==> src/rtl/seq_alu.sv <==
// seq_alu: registered ALU with valid/ready handshakes on both sides.
// Logic ops, add and subtract complete one edge after acceptance. The two
// multiplies (opcode 100 = half-width, 110 = full-width truncated) run as
// iterative shift-add sequences before the result is presented.
//
// Optional build macro: SEQ_ALU_HI_RESULT_EN adds out_hi, which carries the
// upper WIDTH bits of the full product for opcode 110 and is 0 otherwise.
//
// Ports:
//   clk        clock, rising edge
//   rst        asynchronous active-high reset
//   in_valid   operand/opcode valid
//   in_ready   block can accept an operation (IDLE only)
//   A, B       operands, WIDTH bits
//   opcode     operation select (3 bits)
//   out_valid  result valid, held until out_ready
//   out_ready  downstream accepts result
//   out        result, WIDTH bits
//   zero_f     out == 0
//   carry_f    carry / borrow / product truncation
//   ovf_f      signed overflow (add/sub only)
//   out_hi     (macro only) upper product half for opcode 110
module seq_alu #(
  parameter int WIDTH = 8,
  parameter int CNT_W = $clog2(WIDTH + 1)
) (
  input  logic             clk,
  input  logic             rst,
  input  logic             in_valid,
  output logic             in_ready,
  input  logic [WIDTH-1:0] A,
  input  logic [WIDTH-1:0] B,
  input  logic [2:0]       opcode,
  output logic             out_valid,
  input  logic             out_ready,
  output logic [WIDTH-1:0] out,
  output logic             zero_f,
  output logic             carry_f,
  output logic             ovf_f
`ifdef SEQ_ALU_HI_RESULT_EN
  ,
  output logic [WIDTH-1:0] out_hi
`endif
);

  localparam int HW = WIDTH / 2;

  typedef enum logic [1:0] {S_IDLE, S_MUL, S_DONE} state_t;

  state_t               r_state;
  logic [2*WIDTH-1:0]   r_mcand;
  logic [WIDTH-1:0]     r_mplier;
  logic [2*WIDTH-1:0]   r_acc;
  logic [CNT_W-1:0]     r_cnt;
  logic                 r_full;

  logic [WIDTH:0]       w_sum;
  logic [WIDTH:0]       w_diff;
  logic [WIDTH-1:0]     w_res;
  logic                 w_c;
  logic                 w_v;
  logic [2*WIDTH-1:0]   w_acc_next;
  logic [WIDTH-1:0]     w_mul_lo;
  logic                 w_mul_c;

  assign w_sum  = {1'b0, A} + {1'b0, B};
  assign w_diff = {1'b0, A} - {1'b0, B};

  // Single-cycle result for the non-multiply opcodes.
  always_comb begin
    w_res = '0;
    w_c   = 1'b0;
    w_v   = 1'b0;
    case (opcode)
      3'b000: w_res = ~A;
      3'b001: w_res = A | B;
      3'b010: w_res = A ^ B;
      3'b011: w_res = A & B;
      3'b101: begin
        w_res = w_sum[WIDTH-1:0];
        w_c   = w_sum[WIDTH];
        w_v   = (A[WIDTH-1] == B[WIDTH-1]) && (w_sum[WIDTH-1] != A[WIDTH-1]);
      end
      3'b111: begin
        w_res = w_diff[WIDTH-1:0];
        // The extra top bit of the widened difference is the borrow.
        w_c   = w_diff[WIDTH];
        w_v   = (A[WIDTH-1] != B[WIDTH-1]) && (w_diff[WIDTH-1] != A[WIDTH-1]);
      end
      default: ;
    endcase
  end

  // One shift-add step; the final step's value is registered directly so
  // the result lands on the same edge the counter reaches zero.
  assign w_acc_next = r_acc + (r_mplier[0] ? r_mcand : '0);
  assign w_mul_lo   = w_acc_next[WIDTH-1:0];
  assign w_mul_c    = r_full && (|w_acc_next[2*WIDTH-1:WIDTH]);

  always_ff @(posedge clk or posedge rst) begin
    if (rst) begin
      r_state   <= S_IDLE;
      r_mcand   <= '0;
      r_mplier  <= '0;
      r_acc     <= '0;
      r_cnt     <= '0;
      r_full    <= 1'b0;
      in_ready  <= 1'b1;
      out_valid <= 1'b0;
      out       <= '0;
      zero_f    <= 1'b0;
      carry_f   <= 1'b0;
      ovf_f     <= 1'b0;
`ifdef SEQ_ALU_HI_RESULT_EN
      out_hi    <= '0;
`endif
    end else begin
      case (r_state)
        S_IDLE: begin
          if (in_valid) begin
            in_ready <= 1'b0;
            if (opcode == 3'b100 || opcode == 3'b110) begin
              r_acc  <= '0;
              r_full <= opcode[1];
              if (opcode[1]) begin
                r_mcand  <= {{WIDTH{1'b0}}, A};
                r_mplier <= B;
                r_cnt    <= CNT_W'(WIDTH);
              end else begin
                // Half-width multiply: operands are the zero-extended low halves.
                r_mcand  <= {{(WIDTH + HW){1'b0}}, A[HW-1:0]};
                r_mplier <= {{(WIDTH - HW){1'b0}}, B[HW-1:0]};
                r_cnt    <= CNT_W'(HW);
              end
              r_state <= S_MUL;
            end else begin
              out       <= w_res;
              zero_f    <= (w_res == '0);
              carry_f   <= w_c;
              ovf_f     <= w_v;
`ifdef SEQ_ALU_HI_RESULT_EN
              out_hi    <= '0;
`endif
              out_valid <= 1'b1;
              r_state   <= S_DONE;
            end
          end
        end
        S_MUL: begin
          r_acc    <= w_acc_next;
          r_mcand  <= r_mcand << 1;
          r_mplier <= r_mplier >> 1;
          r_cnt    <= r_cnt - CNT_W'(1);
          if (r_cnt == CNT_W'(1)) begin
            out       <= w_mul_lo;
            zero_f    <= (w_mul_lo == '0);
            carry_f   <= w_mul_c;
            ovf_f     <= 1'b0;
`ifdef SEQ_ALU_HI_RESULT_EN
            out_hi    <= r_full ? w_acc_next[2*WIDTH-1:WIDTH] : '0;
`endif
            out_valid <= 1'b1;
            r_state   <= S_DONE;
          end
        end
        S_DONE: begin
          if (out_ready) begin
            out_valid <= 1'b0;
            in_ready  <= 1'b1;
            r_state   <= S_IDLE;
          end
        end
        default: r_state <= S_IDLE;
      endcase
    end
  end

endmodule
==> config.mk <==
export PLATFORM = asap7
export DESIGN_NAME = seq_alu
export DESIGN_NICKNAME = d
export VERILOG_FILES = /design/src/rtl/seq_alu.sv
export SDC_FILE = /design/constraint.sdc
export NUM_CORES = 1
export LEC_CHECK = 0
export ABC_AREA = 1
export BUFFER_PORTS_ARGS = -buffer_cell BUFx2_ASAP7_75t_R
export CELL_PAD_IN_SITES_DETAIL_PLACEMENT = 1
export CELL_PAD_IN_SITES_GLOBAL_PLACEMENT = 1
export CORE_ASPECT_RATIO = 2
export CORE_MARGIN = 2
export CORE_UTILIZATION = 53
export CORNER = TC
export CTS_CLUSTER_SIZE = 28
export DETAILED_ROUTE_END_ITERATION = 10
export PLACE_DENSITY = 0.95
export SYNTH_ARGS = -nofsm -noshare
export SYNTH_HDL_FRONTEND = slang
export SYNTH_SLANG_ARGS = --single-unit
==> constraint.sdc <==
# times in ps, capacitances in fF
create_clock -name clk -period 1000 [get_ports clk]
set_input_delay 50 -clock clk [delete_from_list [all_inputs] [get_ports clk]]
set_output_delay 50 -clock clk [all_outputs]
set_load 2 [all_outputs]
==> results.md, run 1 <==
* Status: completed
* Total gr overflow at 0
* Critical Path Sink Type: flip-flop
* Storage cell area at about 23 sq um
* Postcts setup bufs at 0
* Slowest CP cell: DFFASRHQNx1
* Vias at roughly 6000
* Worst hold slack at 14.4 ps
* Hold Buf Count CTS at 0
* Fillers at 1141
* CORE AREA at between 100 and 150 sq um
* Routed len/inst at 2.34 um
* IO Pins at 36
* Initial core utilization at 54.7%
* Hpwl dp at 1670 um
* Clock H-tree levels at 3
* Max cap viols at 0
* Largest net degree at the start of global routing at 61
* Seq pwr share at roughly 30%
* Crit-path max cell delay at roughly 140 ps
* Worst EP required at around 1000 ps
* Int Pwr at 231 uW
* Seq/Total Area, Yosys at approximately 28%
* Yosys cell types at 39
* RePlAce Congestion at slightly below 0.6
* CP max FO at 36
* Clock buffer count from CTS at 9
* Dpl cells at approximately 860
* Mapped Cells at 660
* Most area-consuming cells after synthesis: DFFASRHQNx1 28%, NOR2x1 8.9%, AO21x1 6.7%
* RSZ-0062 raised after global routing: no
* Initial DRC Count at 87
* Die boundary width at roughly 13 um
* Final setup viols at 0
* Worst R2R Path Depth at 5
* Clk root buf: BUFx4
* Top-area cell type share of the netlist area at 28.5%
* Footprint of the multi-input gates at 49.7 sq um
* Dpl ws at about 410 ps
* Logic gate share of total power at 50.0%
* Worst setup SP type: flip-flop
* Area leader, netlist: DFFASRHQNx1
* Ys async rst share at between 90% and 100%
* Reg2reg setup slack at about 400 ps
* Fmax at approximately 1.7 GHz
* Yosys reg bits at 60
* Vias/cell at around 7
* Height of the die at roughly 21 um
* Layout area overhead at 12.1%
* Min Tclk post-route at 602 ps
* Drt total wl at 2040 um
* Clock transition at the registers of the reported paths at between 10 and 15 ps
* Post-route setup TNS at 0 ps
* Most frequent cell after synthesis: INVx1
* Post-CTS sizing at 0
* Leakage power at 63.9 nW
* DR pass1 iterations at 4
* Post-Syn Area at ~80 sq um
* Clock power share at roughly a fifth
* DIE AREA at between 200 and 300 sq um
* Worst setup path class: reg -> reg
* Top cells by count, synth: 110 x INVx1, 81 x NOR2x1, 61 x AO21x1
* Final nets at just under 800
* Final period utilization at between 60% and 70%
* Cell Chain, Critical Path: INVx1, NOR2x1, NOR2x1, INVx1, AO32x1
* Core Util, Final at around 60%
* WP depth at 5
* Most used flip-flop cell after synthesis: DFFASRHQNx1
* Max-slew headroom at around a third
* Row count at 63
* Antenna cells at 0
* CTS tree: done
* Sink Count at 60
* CP top delay family: simple AND/OR/NAND/NOR gates
* Final ANT Viol Nets at 0
* Switching share of power at approximately 45%
* Number of global-route vias before repair at 6024
* DRC viols at 0
* Final hold viol count at 0
* HP Class: in -> reg
* Data arrival, critical path at roughly 650 ps
* Slew @ Worst Pin at between 200 and 250 ps
* Worst Path Buf+Inv at 2
* VDD IR-drop max at roughly 1.8 mV
* Global-route wire length before repair at 3140 um
* Max Buffers Root-to-Sink at 2
* Pwr dens at around 4700 nW/um^2
* Synth Area per Inst at between 0.1 and 0.15 sq um
* Clk Latency, worst-skew pair at between 60 and 70 ps
* Ratio of cells with drive above 1 in the final layout at 20.5%
* Warnings, synthesis at 1
* Number of port buffers at 35
* Clock Skew at between 4 and 5 ps
* WHS Path Cells at 2
* GRT Overall Usage at a little under a tenth
* Sw power at ~190 uW
* Fin cells at about 870
* Final worst setup slack at roughly 400 ps
* Max-slew violations at 0
-- kinds of logic after synthesis --
kind of cell | count (synthesis) | synth area share, %
other | 1 | 0.0548
adders and majority gates | 6 | 1.44
and+or+nand+nor | 232 | 28.3
AOI/OAI and AO/OA | 184 | 25.4
buffers and inverters | 142 | 9.21
xor gates and xnor gates | 35 | 7.12
DFF | 60 | 28.5
-- metrics by stage --
step,total power [mW],area [sq um]
2_1_floorplan,0.304,82.4
3_3_place_gp,0.328,86.8
3_5_place_dp,0.335,86.8
4_1_cts,0.418,89.5
5_1_grt,0.431,89.5
6_report,0.419,89.5
-- final timing paths --
path / startpoint / end
min: B[5] / r_mplier[5]
min reg2reg: ovf_f / ovf_f
max in group asynchronous: rst / in_ready
max: r_state[1] / r_cnt[3]
min in group asynchronous: rst / r_acc[13]
max reg2reg: r_state[1] / r_cnt[3]
-- metal layers --
| layer | track usage [%] | up-vias | wire length (um) |
|---|---|---|---|
| M7 | 0 | - | 0 |
| M6 | 0 | 0 | 0 |
| M4 | 1.61 | 89 | 132 |
| M5 | 4.44 | 0 | 134 |
| M1 | - | 2236 | - |
| M2 | 13.5 | 3351 | 510 |
| M3 | 23.7 | 332 | 1270 |
-- sequential cells by signal, summed over array words and instances, names as in the netlist --
signal     count
in_ready       1
r_mplier       8
r_full         1
ovf_f          1
r_mcand       16
r_cnt          4
out            8
out_valid      1
zero_f         1
r_state        2
carry_f        1
r_acc         16
-- layout by cell type, fill, tap and decap left out, types with 3 or more instances in the layout --
master         n
XOR2x2        28
NAND2x1       58
DFFASRHQNx1   60
NOR2x1        81
AOI21x1       27
AO221x1        8
NAND3x1        4
INVx2          8
OAI21x1       43
AOI22x1        3
INVx1        109
AO21x1        61
OR2x2          4
BUFx2         36
AO32x1        24
NOR3x1         7
NOR2x2        13
AOI211x1       3
TIEHIx1       60
NAND2x2        9
AND3x1        21
OR3x1          5
XOR2x1         5
FAx1           5
AND2x2        24
OAI22x1        5
OA21x2         6
BUFx10        10
-- power groups by stage --
stage	logic (mW)	registers, mW	clock network (mW)
5_1_grt	0.217	0.130	0.0844
3_3_place_gp	0.200	0.127	0
3_5_place_dp	0.206	0.129	0
2_1_floorplan	0.186	0.118	0
6_report	0.209	0.128	0.0815
4_1_cts	0.208	0.128	0.0817
-- cell type report --
type	count	share of cell area (%)
clock inverters	2	0.179
well taps	126	4.11
flip-flops and latches	60	25.4
multi-input cells	457	55.5
tie cells	60	2.93
clock buffers	14	2.87
inverters	118	5.93
repair buffers	37	3.05
Note: power is estimated with default switching activity, not from simulation.
==> run 2: changes to the inputs <==
CORE_UTILIZATION = 49   (was 53)
PLACE_DENSITY = 0.91   (was 0.95)
clock period = 619 ps   (was 1000 ps; I/O delays follow)
==> run 2 against run 1 <==
Hold slack worse by 13 ps. Largest power group unchanged. Register-to-register slack worse by 230 ps. Critical endpoint is now carry_f. Flip-flop and latch count stayed put. Utilization is 4.9 points lower. Fmax is 34% higher.
==> results.md, run 2 (synthesis gave the netlist of run 1 again) <==
* Reg2reg setup slack at 168 ps
* Worst setup path class: reg -> reg
* Worst R2R Path Depth at 8
* Max-slew headroom at between 30% and 40%
* Worst EP required at roughly 660 ps
* Routed len/inst at between 2 and 2.5 um
* Number of port buffers at 35
* GRT Overall Usage at 8.70%
* Clk root buf: BUFx4
* Max-slew violations at 0
* Storage cell area at 22.7 sq um
* Initial core utilization at between 40 and 50%
* Leakage power at 64.3 nW
* RePlAce Congestion at 0.606
* Reg-to-Reg End: carry_f
* Data arrival, critical path at around 500 ps
* Clock transition at the registers of the reported paths at 13 ps
* Drt total wl at approximately 2000 um
* IO Pins at 36
* Clock H-tree levels at 3
* Final period utilization at 72.8%
* Most frequent cells in the layout: 109 x INVx1, 81 x NOR2x1, 61 x AO21x1
* Worst r2r src: r_state[0]
* Post-route setup TNS at 0 ps
* Hpwl dp at around 1700 um
* Total gr overflow at 0
* Final hold viol count at 0
* Height of the die at about 22 um
* Most common cell after layout, fill and taps aside: INVx1
* Largest net degree at the start of global routing at 61
* Worst setup SP type: flip-flop
* Global-route wire length before repair at about 3100 um
* Die boundary width at 13.0 um
* Pwr dens at roughly 7400 nW/um^2
* WHS Path Cells at 2
* HP Class: in -> reg
* Total power at about 660 uW
* Postcts setup bufs at 0
* Final ANT Viol Nets at 0
* CP max FO at 26
* Hold Crit Start: B[7]
* Vias at about 6000
* CORE AREA at ~160 sq um
* Number of global-route vias before repair at between 5000 and 6000
* Post-CTS sizing at 0
* Dpl cells at between 800 and 900
* Core Util, Final at between 50% and 60%
* Antenna cells at 0
* Fillers at 1218
* DRC viols at 0
* DR pass1 iterations at 4
* Clk Latency, worst-skew pair at roughly 64 ps
* CTS tree: done
* Fin cells at 890
* Vias/cell at roughly 6.8
* Ratio of cells with drive above 1 in the final layout at 21.5%
* VDD IR-drop max at approximately 2.1 mV
* Max Buffers Root-to-Sink at 2
* Layout area overhead at 12.9%
* Largest registers: r_acc (16), r_mcand (16)
* Final setup viols at 0
* Fmax at about 2.2 GHz
* Max cap viols at 0
* Slew @ Worst Pin at 203 ps
* Sink Count at 60
* DIE AREA at approximately 290 sq um
* Status: completed
* Clock Skew at around 3.6 ps
* Row count at 66
* Initial DRC Count at between 100 and 150
* Hold Buf Count CTS at 6
* Min Tclk post-route at about 450 ps
* Critical Path Sink Type: flip-flop
* Footprint of the multi-input gates at between 40 and 50 sq um
* RSZ-0062 raised after global routing: no
* Worst Hold End: r_mplier[7]
* Final nets at approximately 780
* Clock buffer count from CTS at 9
## run 2: cell count changes in the layout (fill, tap and decap cells not counted)
cell    previous run  this run
BUFx10            10         9
BUFx2             36        44
BUFx3              2         6
BUFx8              2         0
INVx3              2         3
INVx4              1         0
INVx5              0         1
## run 2: how the worst max path moves through the flow
stage / startpoint / depth (start not counted) / slack, ps / end
floorplan: r_mplier[0] / 13 / 242 / carry_f
global placement: r_state[0] / 8 / 193 / carry_f
detailed placement: r_state[0] / 8 / 176 / carry_f
finish: r_state[0] / 8 / 168 / carry_f
global route: r_state[0] / 8 / 160 / carry_f
CTS: r_state[0] / 8 / 175 / carry_f
## run 2: power breakdown
group | switching (mW) | internal, mW
logic | 0.212 | 0.136
clock network | 0.0468 | 0.0711
registers | 0.0421 | 0.156
total | 0.301 | 0.363
## run 2: layer usage
| metal | GRT usage (%) | wire length, um | vias to the layer above |
|---|---|---|---|
| M7 | 0 | 0 | - |
| M6 | 0 | 0 | 0 |
| M5 | 3.56 | 110 | 0 |
| M4 | 1.43 | 114 | 65 |
| M3 | 22.7 | 1270 | 338 |
| M2 | 13.4 | 509 | 3378 |
| M1 | - | - | 2257 |
## run 2: through the flow
stage / cell area, sq um / setup slack (ps) / hold WS [ps]
6_report: 90.1 / 168 / 1.82
5_1_grt: 90.1 / 160 / 0.764
4_1_cts: 90.1 / 175 / 1.10
3_5_place_dp: 87.3 / 176 / 59.1
3_3_place_gp: 87.3 / 193 / 58.4
2_1_floorplan: 82.4 / 242 / 38.8
## run 2: critical path, cell delays in order, from the launching register on
cell and delay (ps):
DFFASRHQNx1 81, INVx2 58, NOR2x1 38, AO22x1 41, OR3x1 37, NOR2x1 75, AND2x2 54, AOI22x1 21
NAND2x2 19
## run 2: cell type report
type | count | area share (%)
Multi-Input combinational cell | 457 | 55.1
Sequential cell | 60 | 25.2
Inverter | 118 | 5.89
Tap cell | 132 | 4.27
Timing Repair Buffer | 47 | 3.90
Tie cell | 60 | 2.91
Clock buffer | 13 | 2.39
Clock inverter | 3 | 0.275
==> run 3: changes to the inputs <==
clock period = 430 ps   (was 619 ps; I/O delays follow)
==> run 3 against run 2 <==
Die area did not move. Hold slack gained 3.1 ps. Critical path depth is 6 higher. Sequential power increased by 41%. First-iteration DRC count grew 3.9%. Flip-flop and latch count unchanged. Combinational power grew 49%. Setup slack lost 130 ps. Wire length increased by 4.9%. Via count increased by 1.2%. Non-clock buffer count grew 14. Clock skew up 0.64 ps. Critical endpoint unchanged. Largest power group unchanged.
==> results.md, run 3 (synthesis gave the netlist of run 1 again) <==
* Initial core utilization at about half
* Min Tclk post-route at 395 ps
* Total gr overflow at 0
* Dpl cells at 873
* Fmax at 2.53 GHz
* Number of global-route vias before repair at approximately 6200
* IO Pins at 36
* Max Buffers Root-to-Sink at 2
* Drt total wl at approximately 2100 um
* Leakage power at 64.3 nW
* Critical Path Sink Type: flip-flop
* Slew @ Worst Pin at between 200 and 250 ps
* Clk root buf: BUFx4
* M2 wire length at around 530 um
* DIE AREA at between 200 and 300 sq um
* HP Class: in -> reg
* Height of the die at between 20 and 25 um
* CORE AREA at between 150 and 200 sq um
* Vias at around 6100
* Routed M4 length at approximately 110 um
* Die boundary width at around 13 um
* Final period utilization at 91.9%
* Final ANT Viol Nets at 0
* Core Util, Final at a little under three fifths
* Postcts setup bufs at 0
* Antenna cells at 0
* Fin cells at about 900
* M3 WL at approximately 1400 um
* Largest registers: r_acc (16), r_mcand (16)
* Post-route setup TNS at 0 ps
* Max cap viols at 0
* Vias/cell at slightly below 7
* Clock Skew at ~4.2 ps
* Sink Count at 60
* Initial DRC Count at between 100 and 150
* Largest net degree at the start of global routing at between 40 and 50
* Data arrival, critical path at about 440 ps
* Number of port buffers at 35
* Clock H-tree levels at 3
* Most common cell after layout, fill and taps aside: INVx1
* Clock transition at the registers of the reported paths at roughly 22 ps
* Max-slew violations at 0
* Final hold viol count at 0
* Reg2reg setup slack at ~35 ps
* Worst EP required at around 480 ps
* Final nets at slightly below 800
* RSZ-0062 raised after global routing: no
* Status: completed
* RePlAce Congestion at 0.608
* GRT Overall Usage at a little under a tenth
* CP max FO at 8
* VDD IR-drop max at 2.18 mV
* Worst setup SP type: flip-flop
* Routed len/inst at about 2.3 um
* Ratio of cells with drive above 1 in the final layout at roughly 23%
* Max-slew headroom at a little over a third
* DR pass1 iterations at 4
* Global-route wire length before repair at around 3200 um
* Layout area overhead at 13.4%
* Worst hold slack at about 4.9 ps
* Most frequent cells in the layout: 109 x INVx1, 81 x NOR2x1, 61 x AO21x1
* DRC viols at 0
* Worst setup path class: reg -> reg
* Row count at between 60 and 70
* Hpwl dp at approximately 1700 um
* Final setup viols at 0
* Pwr dens at 10200 nW/um^2
* Clk Latency, worst-skew pair at approximately 64 ps
* Clock buffer count from CTS at 9
* Total power at 920 uW
* CTS tree: done
==> run 3: changes by cell type in the layout (fill, tap and decap cells not counted), sizes merged <==
cell	previous run	this run
BUF	60	74
==> run 3: worst max-delay path, cell delays in order, from the launching register on <==
cell         delay [ps]
DFFASRHQNx1          63
BUFx3                36
NOR3x1               23
INVx1                23
FAx1                 45
NAND3x1              19
OAI21x1              30
AOI21x1              28
NOR2x1               18
OAI21x1              15
NAND2x2              16
NOR2x1               15
NAND2x1              15
OAI21x1              15
NAND2x2              12
==> run 3: path summary, 6_finish.rpt <==
path / start / to / depth (start not counted)
max in group asynchronous: rst / r_acc[8] / 4
worst min-delay path: A[6] / r_mcand[6] / 3
worst min register to register: ovf_f / ovf_f / 1
worst max register to register: r_mplier[0] / carry_f / 14
min in group asynchronous: rst / r_cnt[0] / 3
worst max-delay path: r_mplier[0] / carry_f / 14
==> run 3: area by class of cell <==
type | count | area [sq um]
Tap cell | 132 | 3.85
Inverter | 118 | 5.31
Fill cell | 1227 | 69.3
Clock inverter | 3 | 0.248
Sequential cell | 60 | 22.7
Timing Repair Buffer | 61 | 4.61
Clock buffer | 13 | 1.41
Tie cell | 60 | 2.62
Multi-Input combinational cell | 457 | 49.7
==> run 3: power by group <==
group / internal [mW] / leakage, nW / switching (mW)
registers: 0.223 / 9.35 / 0.0554
logic: 0.203 / 53.0 / 0.314
clock network: 0.0607 / 1.97 / 0.0634
==> run 3: through the flow <==
step | setup slack (ps) | cell area [sq um]
CTS | 35.1 | 90.3
detailed placement | 37.4 | 87.7
global route | 16.0 | 90.5
finish | 34.7 | 90.5
global placement | 48.7 | 87.7
floorplan | 53.4 | 82.4
==> run 3: per-layer routing <==
layer / vias up / global-route usage, % / share of wire [%]
M7: - / 0.333 / 0.43
M6: 2 / 0 / 0
M5: 2 / 3.70 / 5.0
M4: 70 / 1.64 / 5.2
M3: 278 / 24.1 / 64
M2: 3473 / 13.0 / 25
M1: 2285 / - / -
==> run 3: timing repair <==
item                      in CTS  in global routing
resized for setup              0                  0
hold endpoints to repair      23                  2
hold buffers                  13                  2
